**config.mk**
```make
export PLATFORM = ihp-sg13g2
export DESIGN_NAME = apb_master_ctrl
export DESIGN_NICKNAME = d
export VERILOG_FILES = /design/src/rtl/apb_pkg.sv /design/src/rtl/apb_wdt.sv /design/src/rtl/apb_master_ctrl.sv
export SDC_FILE = /design/constraint.sdc
export NUM_CORES = 1
export LEC_CHECK = 0
export BUFFER_PORTS_ARGS = -buffer_cell sg13g2_buf_1
export CAP_MARGIN = 20
export CORE_ASPECT_RATIO = 1.1
export CORE_MARGIN = 18
export CORE_UTILIZATION = 45
export DETAILED_ROUTE_END_ITERATION = 7
export PLACE_DENSITY_LB_ADDON = 0.12
export SLEW_MARGIN = 15
export SYNTH_ARGS = -nofsm -noshare
export SYNTH_HDL_FRONTEND = slang
export SYNTH_SLANG_ARGS = --single-unit
```
**constraint.sdc**
```tcl
create_clock -name clk -period 1.9 [get_ports clk]
set_input_delay 0.095 -clock clk [delete_from_list [all_inputs] [get_ports clk]]
set_output_delay 0.095 -clock clk [all_outputs]
set_load 0.01 [all_outputs]
```
**src/rtl/apb_pkg.sv**
```systemverilog
// Shared APB master definitions: transfer FSM states and pprot bit positions.
package apb_pkg;

    typedef enum logic [1:0] {
        IDLE,
        SETUP,
        ACCESS
    } apb_state_e;

    localparam int PROT_PRIV  = 0;
    localparam int PROT_NSEC  = 1;
    localparam int PROT_INSTR = 2;

endpackage

```
**src/rtl/apb_wdt.sv**
```systemverilog
// ACCESS-phase wait watchdog: counts consecutive stalled cycles and flags the
// cycle in which the count would reach TIMEOUT. TIMEOUT=0 disables it.
module apb_wdt #(
    parameter int TIMEOUT = 16
) (
    input  logic clk,
    input  logic resetn,
    input  logic clr,
    input  logic en,
    output logic expired
);

    if (TIMEOUT == 0) begin : g_off
        logic unused_inputs;
        assign unused_inputs = &{1'b0, clk, resetn, clr, en};
        assign expired       = 1'b0;
    end else begin : g_on
        localparam int CW = $clog2(TIMEOUT + 1);

        logic [CW-1:0] cnt_q;
        logic [CW-1:0] cnt_d;

        always_comb begin
            cnt_d = cnt_q;
            if (clr) begin
                cnt_d = '0;
            end else if (en) begin
                cnt_d = cnt_q + 1'b1;
            end
        end

        always_ff @(posedge clk or negedge resetn) begin
            if (!resetn) begin
                cnt_q <= '0;
            end else begin
                cnt_q <= cnt_d;
            end
        end

        // Fires in the stalled cycle that brings the count up to TIMEOUT.
        assign expired = en && (cnt_q == CW'(TIMEOUT - 1));
    end

endmodule

```
**src/rtl/apb_master_ctrl.sv**
```systemverilog
// Single-outstanding APB master: accepts one command, runs SETUP/ACCESS with
// optional wait timeout, and returns a one-cycle registered response pulse.
module apb_master_ctrl
    import apb_pkg::*;
#(
    parameter  int ADDR_W  = 32,
    parameter  int DATA_W  = 32,
    parameter  int TIMEOUT = 16,
    localparam int STRB_W  = DATA_W / 8
) (
    input  logic              clk,
    input  logic              resetn,
    input  logic              cmd_valid,
    output logic              cmd_ready,
    input  logic              cmd_write,
    input  logic [ADDR_W-1:0] cmd_addr,
    input  logic [DATA_W-1:0] cmd_wdata,
    input  logic [STRB_W-1:0] cmd_strb,
    input  logic [2:0]        cmd_prot,
    output logic              rsp_valid,
    output logic [DATA_W-1:0] rsp_rdata,
    output logic              rsp_err,
    output logic              rsp_timeout,
    output logic              psel,
    output logic              penable,
    output logic              pwrite,
    output logic [ADDR_W-1:0] paddr,
    output logic [DATA_W-1:0] pwdata,
    output logic [STRB_W-1:0] pstrb,
    output logic [2:0]        pprot,
    input  logic              pready,
    input  logic [DATA_W-1:0] prdata,
    input  logic              pslverr
);

    if (!(DATA_W == 8 || DATA_W == 16 || DATA_W == 32)) begin : g_bad_data_w
        $error("apb_master_ctrl: DATA_W must be 8, 16 or 32");
    end
    if (ADDR_W < 1 || ADDR_W > 32) begin : g_bad_addr_w
        $error("apb_master_ctrl: ADDR_W must be in 1..32");
    end

    apb_state_e        state_q, state_d;
    logic              cmd_ready_q, cmd_ready_d;
    logic              psel_q, psel_d;
    logic              penable_q, penable_d;
    logic              pwrite_q, pwrite_d;
    logic [ADDR_W-1:0] paddr_q, paddr_d;
    logic [DATA_W-1:0] pwdata_q, pwdata_d;
    logic [STRB_W-1:0] pstrb_q, pstrb_d;
    logic [2:0]        pprot_q, pprot_d;
    logic              rsp_valid_q, rsp_valid_d;
    logic [DATA_W-1:0] rsp_rdata_q, rsp_rdata_d;
    logic              rsp_err_q, rsp_err_d;
    logic              rsp_timeout_q, rsp_timeout_d;
    logic              wdt_clr, wdt_en, wdt_expired;

    assign wdt_en = (state_q == ACCESS) && !pready;

    apb_wdt #(.TIMEOUT(TIMEOUT)) u_wdt (
        .clk     (clk),
        .resetn  (resetn),
        .clr     (wdt_clr),
        .en      (wdt_en),
        .expired (wdt_expired)
    );

    always_comb begin
        state_d       = state_q;
        psel_d        = 1'b0;
        penable_d     = 1'b0;
        pwrite_d      = pwrite_q;
        paddr_d       = paddr_q;
        pwdata_d      = pwdata_q;
        pstrb_d       = pstrb_q;
        pprot_d       = pprot_q;
        rsp_valid_d   = 1'b0;
        rsp_rdata_d   = rsp_rdata_q;
        rsp_err_d     = rsp_err_q;
        rsp_timeout_d = rsp_timeout_q;
        wdt_clr       = 1'b0;

        unique case (state_q)
            IDLE: begin
                // cmd_ready_q stays low for the first edge after reset release.
                if (cmd_valid && cmd_ready_q) begin
                    state_d  = SETUP;
                    psel_d   = 1'b1;
                    pwrite_d = cmd_write;
                    paddr_d  = cmd_addr;
                    pwdata_d = cmd_wdata;
                    pstrb_d  = cmd_write ? cmd_strb : '0;
                    pprot_d  = cmd_prot;
                    wdt_clr  = 1'b1;
                end
            end
            SETUP: begin
                state_d   = ACCESS;
                psel_d    = 1'b1;
                penable_d = 1'b1;
            end
            ACCESS: begin
                if (pready) begin
                    state_d       = IDLE;
                    rsp_valid_d   = 1'b1;
                    rsp_err_d     = pslverr;
                    rsp_timeout_d = 1'b0;
                    rsp_rdata_d   = pwrite_q ? '0 : prdata;
                end else if (wdt_expired) begin
                    state_d       = IDLE;
                    rsp_valid_d   = 1'b1;
                    rsp_err_d     = 1'b1;
                    rsp_timeout_d = 1'b1;
                    rsp_rdata_d   = '0;
                end else begin
                    psel_d    = 1'b1;
                    penable_d = 1'b1;
                end
            end
            default: state_d = IDLE;
        endcase

        cmd_ready_d = (state_d == IDLE);
    end

    always_ff @(posedge clk or negedge resetn) begin
        if (!resetn) begin
            state_q       <= IDLE;
            cmd_ready_q   <= 1'b0;
            psel_q        <= 1'b0;
            penable_q     <= 1'b0;
            pwrite_q      <= 1'b0;
            paddr_q       <= '0;
            pwdata_q      <= '0;
            pstrb_q       <= '0;
            pprot_q       <= '0;
            rsp_valid_q   <= 1'b0;
            rsp_rdata_q   <= '0;
            rsp_err_q     <= 1'b0;
            rsp_timeout_q <= 1'b0;
        end else begin
            state_q       <= state_d;
            cmd_ready_q   <= cmd_ready_d;
            psel_q        <= psel_d;
            penable_q     <= penable_d;
            pwrite_q      <= pwrite_d;
            paddr_q       <= paddr_d;
            pwdata_q      <= pwdata_d;
            pstrb_q       <= pstrb_d;
            pprot_q       <= pprot_d;
            rsp_valid_q   <= rsp_valid_d;
            rsp_rdata_q   <= rsp_rdata_d;
            rsp_err_q     <= rsp_err_d;
            rsp_timeout_q <= rsp_timeout_d;
        end
    end

    assign cmd_ready   = cmd_ready_q;
    assign psel        = psel_q;
    assign penable     = penable_q;
    assign pwrite      = pwrite_q;
    assign paddr       = paddr_q;
    assign pwdata      = pwdata_q;
    assign pstrb       = pstrb_q;
    assign pprot       = pprot_q;
    assign rsp_valid   = rsp_valid_q;
    assign rsp_rdata   = rsp_rdata_q;
    assign rsp_err     = rsp_err_q;
    assign rsp_timeout = rsp_timeout_q;

endmodule

```
==> results of run 1 <==
[report_power, final]
group          total, mW  switching, mW  internal (mW)
logic               2.32           1.16           1.16
registers           5.15          0.378           4.77
clock network       3.48          0.973           2.51
total               10.9           2.51           8.44
[layout by cell type (no fill, tap or decap), types with 3 or more instances in the layout]
master,count
buf_1,267
dfrbpq_1,116
dlygate4sd3_1,103
mux2_1,75
o21ai_1,37
nand2_1,35
nand4_1,34
buf_8,33
inv_1,20
buf_16,16
a21oi_1,7
and2_1,5
nor2_1,4
buf_2,4
nand2b_1,3
[registers in the layout (all words and copies together), names as in the netlist]
register,count
pstrb,4
paddr,32
cmd_ready,1
u_wdt.g_on.cnt_q,5
rsp_rdata,32
rsp_valid,1
pprot,3
penable,1
pwrite,1
state_q,1
pwdata,32
rsp_timeout,1
psel,1
rsp_err,1
[cell type report]
type	count	area (um2)	share of cell area [%]
sequential	116	5680	41.9
timing repair buffer	374	3660	26.9
multi-input combinational	212	2630	19.3
clock buffer	49	1500	11.1
clock inverter	12	65.3	0.481
inverter	8	43.5	0.321
[routing by layer]
| layer | up-vias | track usage, % | routed length, um | part of all wire, % |
|---|---|---|---|---|
| Metal5 | - | 0 | 0 | 0 |
| Metal4 | 0 | 0.692 | 645 | 2.8 |
| Metal3 | 104 | 15.0 | 9900 | 43 |
| Metal2 | 1966 | 26.1 | 12600 | 54 |
| Metal1 | 2199 | - | - | - |
[metrics by stage]
| stage | cell area (um2) | cells | worst slack (ps) |
|---|---|---|---|
| 6_report | 13600 | 771 | 552 |
| 5_1_grt | 13600 | 771 | 416 |
| 4_1_cts | 13600 | 771 | 520 |
| 3_5_place_dp | 10300 | 607 | 527 |
| 3_3_place_gp | 10300 | 607 | 609 |
| 2_1_floorplan | 8730 | 362 | 891 |
[worst max path at each step]
stage,to,depth (start not counted)
final,pwdata[9],5
after global routing,pwdata[7],5
after CTS,pwdata[12],5
after detailed placement,pwdata[15],5
after global placement,pwdata[6],5
after floorplan,rsp_rdata[10],4
[kinds of logic after synthesis]
group | Yosys count | synth area share, %
buffers and inverters | 34 | 4.82
AO/OA/AOI/OAI | 46 | 4.86
AND/OR/NAND/NOR | 91 | 9.62
multiplexers | 75 | 15.6
flip-flops | 116 | 65.1
[critical path, cell delays in order (launching register included)]
cell and delay, ps:
dfrbpq_1 220, nor2_1 150, nand2_1 250, buf_1 210
buf_1 220, mux2_1 180
[what timing repair did]
item	in CTS	in global routing
endpoints found under the hold margin	103	0
hold buffers	103	0
endpoints found under the setup margin	0	0
resized for setup	0	0
==> flow_metrics.py, run 1 <==
metrics = {
    "synth": {
        "ys_top_cells_by_count": "dfrbpq_1, mux2_1, o21ai_1, nand2_1, nand4_1",
        "yosysTopAreaCellShare_pct": 65.1,
        "ys_ff_latch": 116,
        "synth_area_per_cell_um2": 24.1,
        "syn-num-nets": 471,
        "synth_area_um2": 8730,
        "ys.flop_type": "dfrbpq_1",
        "yosysMostFrequentCell": "dfrbpq_1",
        "synth.distinct_cells": 22,
        "synth_cells": 362,
        "yosys_warnings": 1,
        "synth.yosys.seq_area_share_pct": 65.1,
        "synth_largest_area_cell": "dfrbpq_1",
        "yosys-top-cells-area": "dfrbpq_1, mux2_1, nand4_1, o21ai_1, buf_4",
    },
    "final_layout": {
        "nFillCells": 755,
        "fin_nets": 870,
        "final_layout_size_suffix_gt1_share_pct": 7.13,
        "areaGrowthSynthToFinish_pct": 55.5,
        "n_antenna_cell": 0,
        "final_util_pct": 71.3,
    },
    "setup_path": {
        "timing.rr.start": "state_q[0]",
        "cp-end-kind": "flip-flop",
        "worst_ep_arrival_time_ps": 1590,
        "crit_path_start": "state_q[0]",
        "critPathMaxFanout": 8,
        "start_kind": "flip-flop",
        "reg2reg_slack_ps": 550,
        "cp_data_required_time_ps": 2140,
        "criticalPathCategory": "flip-flop to flip-flop",
        "r2r-end": "pwdata[9]",
        "r2r_cells": 5,
    },
    "worst_hold_path": {
        "hp-start": "cmd_strb[3]",
        "hp-class": "input port to flip-flop",
        "worstHoldPathCells": 3,
        "min_to": "pstrb[3]",
    },
    "global_routing": {
        "grt_pass1_wl_um": 34800,
        "grt_overflow_total": 0,
        "grt_pass1_vias": 4643,
        "grt_usage_pct": 10.1,
        "antenna_found_initial": 0,
        "grt_max_degree": 17,
    },
    "clocking": {
        "clockBufferDepth": 3,
        "cts_sinks": 116,
        "cts_root_buffer": "buf_8",
        "cts_tree": "built",
        "worstSkewPairLatency_ps": 360,
        "cts_setup_buffers": 0,
        "cts_buffers": 49,
        "cts_htree_levels": 5,
        "clk_pin_slew_ps": 20,
    },
    "floorplanning": {
        "pin_count": 219,
        "core_area_um2": 19000,
        "start_util_pct": 45.9,
        "die_x_um": 169,
        "num_tap_cells": 0,
        "die-area_um2": 30700,
        "die_h_um": 182,
        "num_rows": 38,
    },
    "sta": {
        "finalHoldViolCount": 0,
        "timing.hold.ws_ps": 14.9,
        "drv_fanout": 1,
        "fin_crit_ps": 1350,
        "finalMaxSlewViolations": 0,
        "finalSetupTns_ps": 0,
        "period_share_pct": 71.0,
        "rsz0062_at_grt": "no",
        "setup_viol": 0,
        "tightestPinTransition_ps": 291,
        "fin_skew_ps": 4.64,
        "fmaxAchievable_mhz": 742,
        "max_slew_margin_pct": 88.4,
    },
    "drt": {
        "viasPerCell": 5.54,
        "wl_per_cell_um": 30.0,
        "drc_errors": 0,
        "first_iter_violations": 225,
        "wl_um": 23100,
        "vias": 4269,
        "antenna_left": 0,
        "firstDrtPassIters": 4,
    },
    "power": {
        "leakage_nw": 483,
        "power_density_nw_per_um2": 806,
        "vdd_ir_drop_max_v": 0.00876,
        "power.total_mw": 10.9,
    },
    "placement": {
        "routabilityCongestion": 0.575,
        "port_buffers": 218,
        "dp_hpwl_um": 15800,
    },
    "job": {
        "cap_violations": 0,
    },
    "run_status": {
        "status": "finished with violations",
        "violations": "fanout limit",
    },
}
(Power assumes the default switching activity.)
==> run 2: changes to the inputs <==
Settings changed: CORE_UTILIZATION 45 to 44.
Clock period 1.9 ns to 1.2 ns, I/O delays scaled along.
==> run 2 against run 1 <==
Net effect: the run still ends with fanout limit unresolved; clock power grew 59%; worst setup slack lost 440 ps; count of clock-buffer cells in the layout is the same; clock skew is essentially flat; fmax grew 24%; die area grew 1.8%; core utilization grew 1.6 points; sequential power grew 58%; via count grew 3.4%; largest cell class unchanged; largest power group unchanged.
==> flow_metrics.py, run 2 (synthesis results as in run 1) <==
metrics = {
    "final_layout": {
        "layout_commonest_cell": "buf_1",
        "layoutNonFillerInstCount": 794,
        "final_layout_size_suffix_gt1_share_pct": 10.2,
        "fin_nets": 893,
        "areaGrowthSynthToFinish_pct": 60.8,
        "final_cell_mix": "buf_1, dfrbpq_1, dlygate4sd3_1",
        "n_antenna_cell": 0,
        "fin_area_um2": 14000,
    },
    "power": {
        "leakage_nw": 477,
        "power_density_nw_per_um2": 1260,
        "power.total_mw": 17.6,
        "vdd_ir_drop_max_v": 0.0175,
    },
    "floorplanning": {
        "die-area_um2": 31300,
        "num_tap_cells": 0,
        "die_h_um": 184,
        "die_x_um": 170,
        "pin_count": 219,
        "start_util_pct": 45.4,
        "num_rows": 38,
        "core_area_um2": 19200,
    },
    "clocking": {
        "cts_sinks": 116,
        "cts_tree": "built",
        "worstSkewPairLatency_ps": 360,
        "clockBufferDepth": 3,
        "clk_pin_slew_ps": 20,
        "cts_htree_levels": 5,
        "cts_buffers": 49,
        "cts_root_buffer": "buf_8",
        "cts_setup_buffers": 0,
    },
    "drt": {
        "first_iter_violations": 231,
        "wl_metal3_um": 10400,
        "vias": 4415,
        "firstDrtPassIters": 4,
        "viasPerCell": 5.56,
        "drc_errors": 0,
        "wl_metal4_um": 588,
        "wl_um": 24000,
        "wl_metal2_um": 13000,
        "wl_per_cell_um": 30.3,
        "antenna_left": 0,
    },
    "setup_path": {
        "crit_path_start": "cmd_ready",
        "timing.rr.start": "cmd_ready",
        "r2r_cells": 7,
        "cp-end-kind": "flip-flop",
        "cpMaxStageDelayCell": "dfrbpq_1",
        "criticalPathCategory": "flip-flop to flip-flop",
        "crit_chain": "and2_1, nand2_1, buf_4, buf_2, buf_4, buf_1, mux2_1",
        "crit_end": "paddr[24]",
        "start_kind": "flip-flop",
        "critPathMaxFanout": 8,
        "r2r-end": "paddr[24]",
        "reg2reg_slack_ps": 110,
        "cp_data_required_time_ps": 1440,
        "worst_ep_arrival_time_ps": 1320,
        "cp_common_cell": "buf_4",
        "slowest_delay_ps": 170,
    },
    "sta": {
        "drv_fanout": 1,
        "max_slew_margin_pct": 85.6,
        "fmaxAchievable_mhz": 922,
        "setup_viol": 0,
        "period_share_pct": 90.4,
        "finalMaxSlewViolations": 0,
        "finalHoldViolCount": 0,
        "fin_ws_ps": 115,
        "fin_skew_ps": 4.99,
        "tightestPinTransition_ps": 362,
        "rsz0062_at_grt": "no",
        "fin_crit_ps": 1090,
        "timing.hold.ws_ps": 51.7,
    },
    "worst_hold_path": {
        "hp-class": "input port to flip-flop",
    },
    "global_routing": {
        "grt_pass1_wl_um": 36200,
        "grt_usage_pct": 10.4,
        "grt_overflow_total": 0,
        "antenna_found_initial": 0,
        "grt_pass1_vias": 4756,
        "grt_max_degree": 17,
    },
    "placement": {
        "dp_hpwl_um": 16500,
        "placed_area_um2": 10700,
        "placedCellCount": 627,
        "port_buffers": 218,
        "pre_cts_slack_ps": -11.5,
        "routabilityCongestion": 0.571,
    },
    "run_status": {
        "violations": "fanout limit",
        "status": "finished with violations",
    },
    "job": {
        "cap_violations": 0,
    },
}
## run 2: cell types whose count changed in the layout (fill, tap and decap cells not counted), sizes merged
cell and delta:
buf +20, dlygate4sd3 +3
## run 2: timing repair
item	in CTS	in global routing
gates resized for setup	1	4
endpoints found under the hold margin	106	0
hold buffers	106	0
setup endpoints to repair	4	16
## run 2: how the worst min path moves through the flow
stage	slack, ps	startpoint	end	depth (start not counted)
after CTS	30	cmd_valid	psel	4
after floorplan	160	resetn	cmd_ready	0
after global routing	80	cmd_valid	psel	4
final	50	cmd_valid	psel	4
after detailed placement	240	prdata[27]	rsp_rdata[27]	3
after global placement	230	prdata[21]	rsp_rdata[21]	3
## run 2: area by class of cell
cell class	instances	area, um2
clock buffer	49	1500
clock inverter	12	65.3
fill	749	5200
inverter	8	43.5
multi-input combinational	212	2630
sequential	116	5690
timing repair buffer	397	4110
## run 2: routing by layer
| layer | vias up | GRT usage (%) | part of all wire, % |
|---|---|---|---|
| Metal2 | 2087 | 27.0 | 54 |
| Metal4 | 0 | 0.0867 | 2.4 |
| Metal1 | 2241 | - | - |
| Metal5 | - | 0 | 0 |
| Metal3 | 87 | 15.7 | 43 |
## run 2: critical path, delay by kind of cell, from the launching register on
kind / cells / cell delay (ps)
flip-flops: 1 / 170
multiplexers: 1 / 170
buffers and inverters: 4 / 440
AND/OR/NAND/NOR: 2 / 170
## run 2: per-stage QoR
stage          utilization, %  TNS, ps
6_report                 73.0        0
4_1_cts                  72.9        0
5_1_grt                  73.0        0
3_3_place_gp             55.7        0
2_1_floorplan               -        0
3_5_place_dp             55.7    -29.3
## run 2: where the power goes
part	total, mW	switching (mW)	internal [mW]
clock network	5.52	1.55	3.97
registers	8.15	0.591	7.56
logic	3.95	1.92	2.02
==> run 3: changes to the inputs <==
Settings changed: CORE_UTILIZATION 44 to 45, CTS_BUF_LIST set to sg13g2_buf_4.
==> run 3 against run 2 <==
Net effect: the run still ends with fanout limit unresolved; via count is 2.1% lower; non-clock buffer count shrank 4; worst setup slack worse by 19 ps; clock skew up 2.3 ps; sequential share of layout area increased by 2.8 points; combinational power shrank 1%; first-iteration DRC count is 5.6% higher; fmax decreased by 1.7%; worst hold slack improved by 5.4 ps; die area fell by 1.8%; critical endpoint is now rsp_rdata[12]; largest cell class unchanged.
==> flow_metrics.py, run 3 (synthesis results as in run 1) <==
metrics = {
    "run_status": {
        "status": "finished with violations",
        "violations": "fanout limit",
    },
    "floorplanning": {
        "start_util_pct": 45.9,
        "die-area_um2": 30700,
        "num_rows": 38,
        "die_x_um": 169,
        "pin_count": 219,
        "num_tap_cells": 0,
        "core_area_um2": 19000,
        "die_h_um": 182,
    },
    "final_layout": {
        "layout_commonest_cell": "buf_1",
        "final_cell_mix": "buf_1, dfrbpq_1, dlygate4sd3_1",
        "final_layout_size_suffix_gt1_share_pct": 10.0,
        "areaGrowthSynthToFinish_pct": 50.3,
        "n_antenna_cell": 0,
        "layoutNonFillerInstCount": 790,
        "fin_nets": 889,
    },
    "global_routing": {
        "grt_pass1_wl_um": 35100,
        "antenna_found_initial": 0,
        "grt_busiest_layer": "Metal2",
        "use_metal2_pct": 26.2,
        "grt_usage_pct": 10.2,
        "grt_max_degree": 17,
        "grt_pass1_vias": 4730,
        "use_metal4_pct": 0.265,
        "grt_util_metal3_pct": 15.5,
        "grt_overflow_total": 0,
    },
    "power": {
        "pwr-share-clk_pct": 17.8,
        "switchingPower_mw": 3.55,
        "power_density_nw_per_um2": 1110,
        "pwr-share-seq_pct": 55.6,
        "internal_power_mw": 11.1,
        "power.total_mw": 14.6,
        "combPwrFrac_pct": 26.7,
        "vdd_ir_drop_max_v": 0.0111,
        "leakage_nw": 487,
        "swShare_pct": 24.3,
    },
    "clocking": {
        "worstSkewPairLatency_ps": 370,
        "cts_buffers": 49,
        "clockBufferDepth": 3,
        "cts_root_buffer": "buf_4",
        "clk_pin_slew_ps": 40,
        "cts_htree_levels": 5,
        "cts_tree": "built",
        "cts_sinks": 116,
    },
    "setup_path": {
        "slowest_delay_ps": 260,
        "crit_chain": "buf_1, nand3b_1, buf_2, buf_1, nand2_1, o21ai_1",
        "crit_end": "rsp_rdata[12]",
        "cpMaxStageDelayCell": "nand3b_1",
        "path_delay_family": "buffers and inverters",
        "crit_buf_inv": 3,
        "cp-end-kind": "flip-flop",
        "critPathMaxFanout": 6,
        "timing.rr.start": "state_q[0]",
        "crit_path_start": "state_q[0]",
        "cp.depth": 6,
        "criticalPathCategory": "flip-flop to flip-flop",
        "r2r-end": "rsp_rdata[12]",
        "cp_data_required_time_ps": 1450,
        "reg2reg_slack_ps": 100,
        "cp_common_cell": "buf_1",
        "r2r_cells": 6,
        "worst_ep_arrival_time_ps": 1350,
        "start_kind": "flip-flop",
    },
    "sta": {
        "rsz0062_at_grt": "no",
        "max_slew_margin_pct": 89.8,
        "finalSetupTns_ps": 0,
        "finalHoldViolCount": 0,
        "tightestPinTransition_ps": 256,
        "finalMaxSlewViolations": 0,
        "fin_skew_ps": 7.32,
        "period_share_pct": 92.0,
        "fin_crit_ps": 1100,
        "setup_viol": 0,
        "drv_fanout": 1,
        "fmaxAchievable_mhz": 906,
    },
    "placement": {
        "port_buffers": 218,
        "dp_hpwl_um": 16200,
        "placedCellCount": 620,
        "routabilityCongestion": 0.582,
    },
    "drt": {
        "first_iter_violations": 244,
        "drc_errors": 0,
        "viasPerCell": 5.47,
        "wl_um": 23300,
        "vias": 4321,
        "wl_per_cell_um": 29.5,
        "firstDrtPassIters": 4,
        "antenna_left": 0,
    },
    "worst_hold_path": {
        "hp-class": "input port to flip-flop",
    },
    "job": {
        "cap_violations": 0,
    },
}
-- run 3: routing by layer --
metal	share of wire, %	up-vias	wire, um
Metal1	-	2243	-
Metal2	55	2004	12800
Metal3	43	72	10100
Metal4	1.8	2	416
Metal5	0.0086	-	2
-- run 3: power groups by stage --
| stage | logic (mW) | registers, mW | clock network, mW |
|---|---|---|---|
| finish | 3.90 | 8.12 | 2.60 |
| global route | 4.23 | 8.25 | 2.82 |
| CTS | 3.87 | 8.10 | 2.60 |
| detailed placement | 3.65 | 8.14 | 0 |
| global placement | 3.60 | 8.13 | 0 |
| floorplan | 1.75 | 8.38 | 0 |
-- run 3: area by class of cell --
class                           count  area [um2]
Fill cell                         829        5910
Inverter                            8        43.5
Clock buffer                       49         711
Clock inverter                     12        65.3
Sequential cell                   116        5680
Timing Repair Buffer              393        3980
Multi-Input combinational cell    212        2630
-- run 3: worst min-delay path by stage --
stage | depth (start not counted) | from | slack, ps | endpoint
3_5_place_dp | 3 | prdata[29] | 240 | rsp_rdata[29]
5_1_grt | 4 | pready | 70 | rsp_rdata[31]
3_3_place_gp | 3 | prdata[6] | 240 | rsp_rdata[6]
4_1_cts | 4 | pready | 40 | rsp_rdata[31]
6_report | 4 | pready | 60 | rsp_rdata[31]
2_1_floorplan | 0 | resetn | 160 | cmd_ready
-- run 3: timing repair --
item / CTS / global route
setup buffers: 0 / 3
resized for setup: 0 / 2
hold buffers: 106 / 0
hold endpoints to repair: 108 / 0
setup endpoints to repair: 0 / 62
-- run 3: tightest hold or removal path, stage by stage --
cell     delay [ps]
buf_1            70
buf_1           150
nand4_1          70
o21ai_1          40
-- run 3: stage by stage --
stage	cell area (um2)	utilization [%]	setup WS [ps]	hold WS, ps
floorplan	8730	-	191	157
global placement	10600	55.6	98.6	236
detailed placement	10600	55.6	36.7	236
CTS	13100	68.8	26.1	41.2
global route	13100	68.9	2.36	67.0
finish	13100	68.9	96.3	57.1
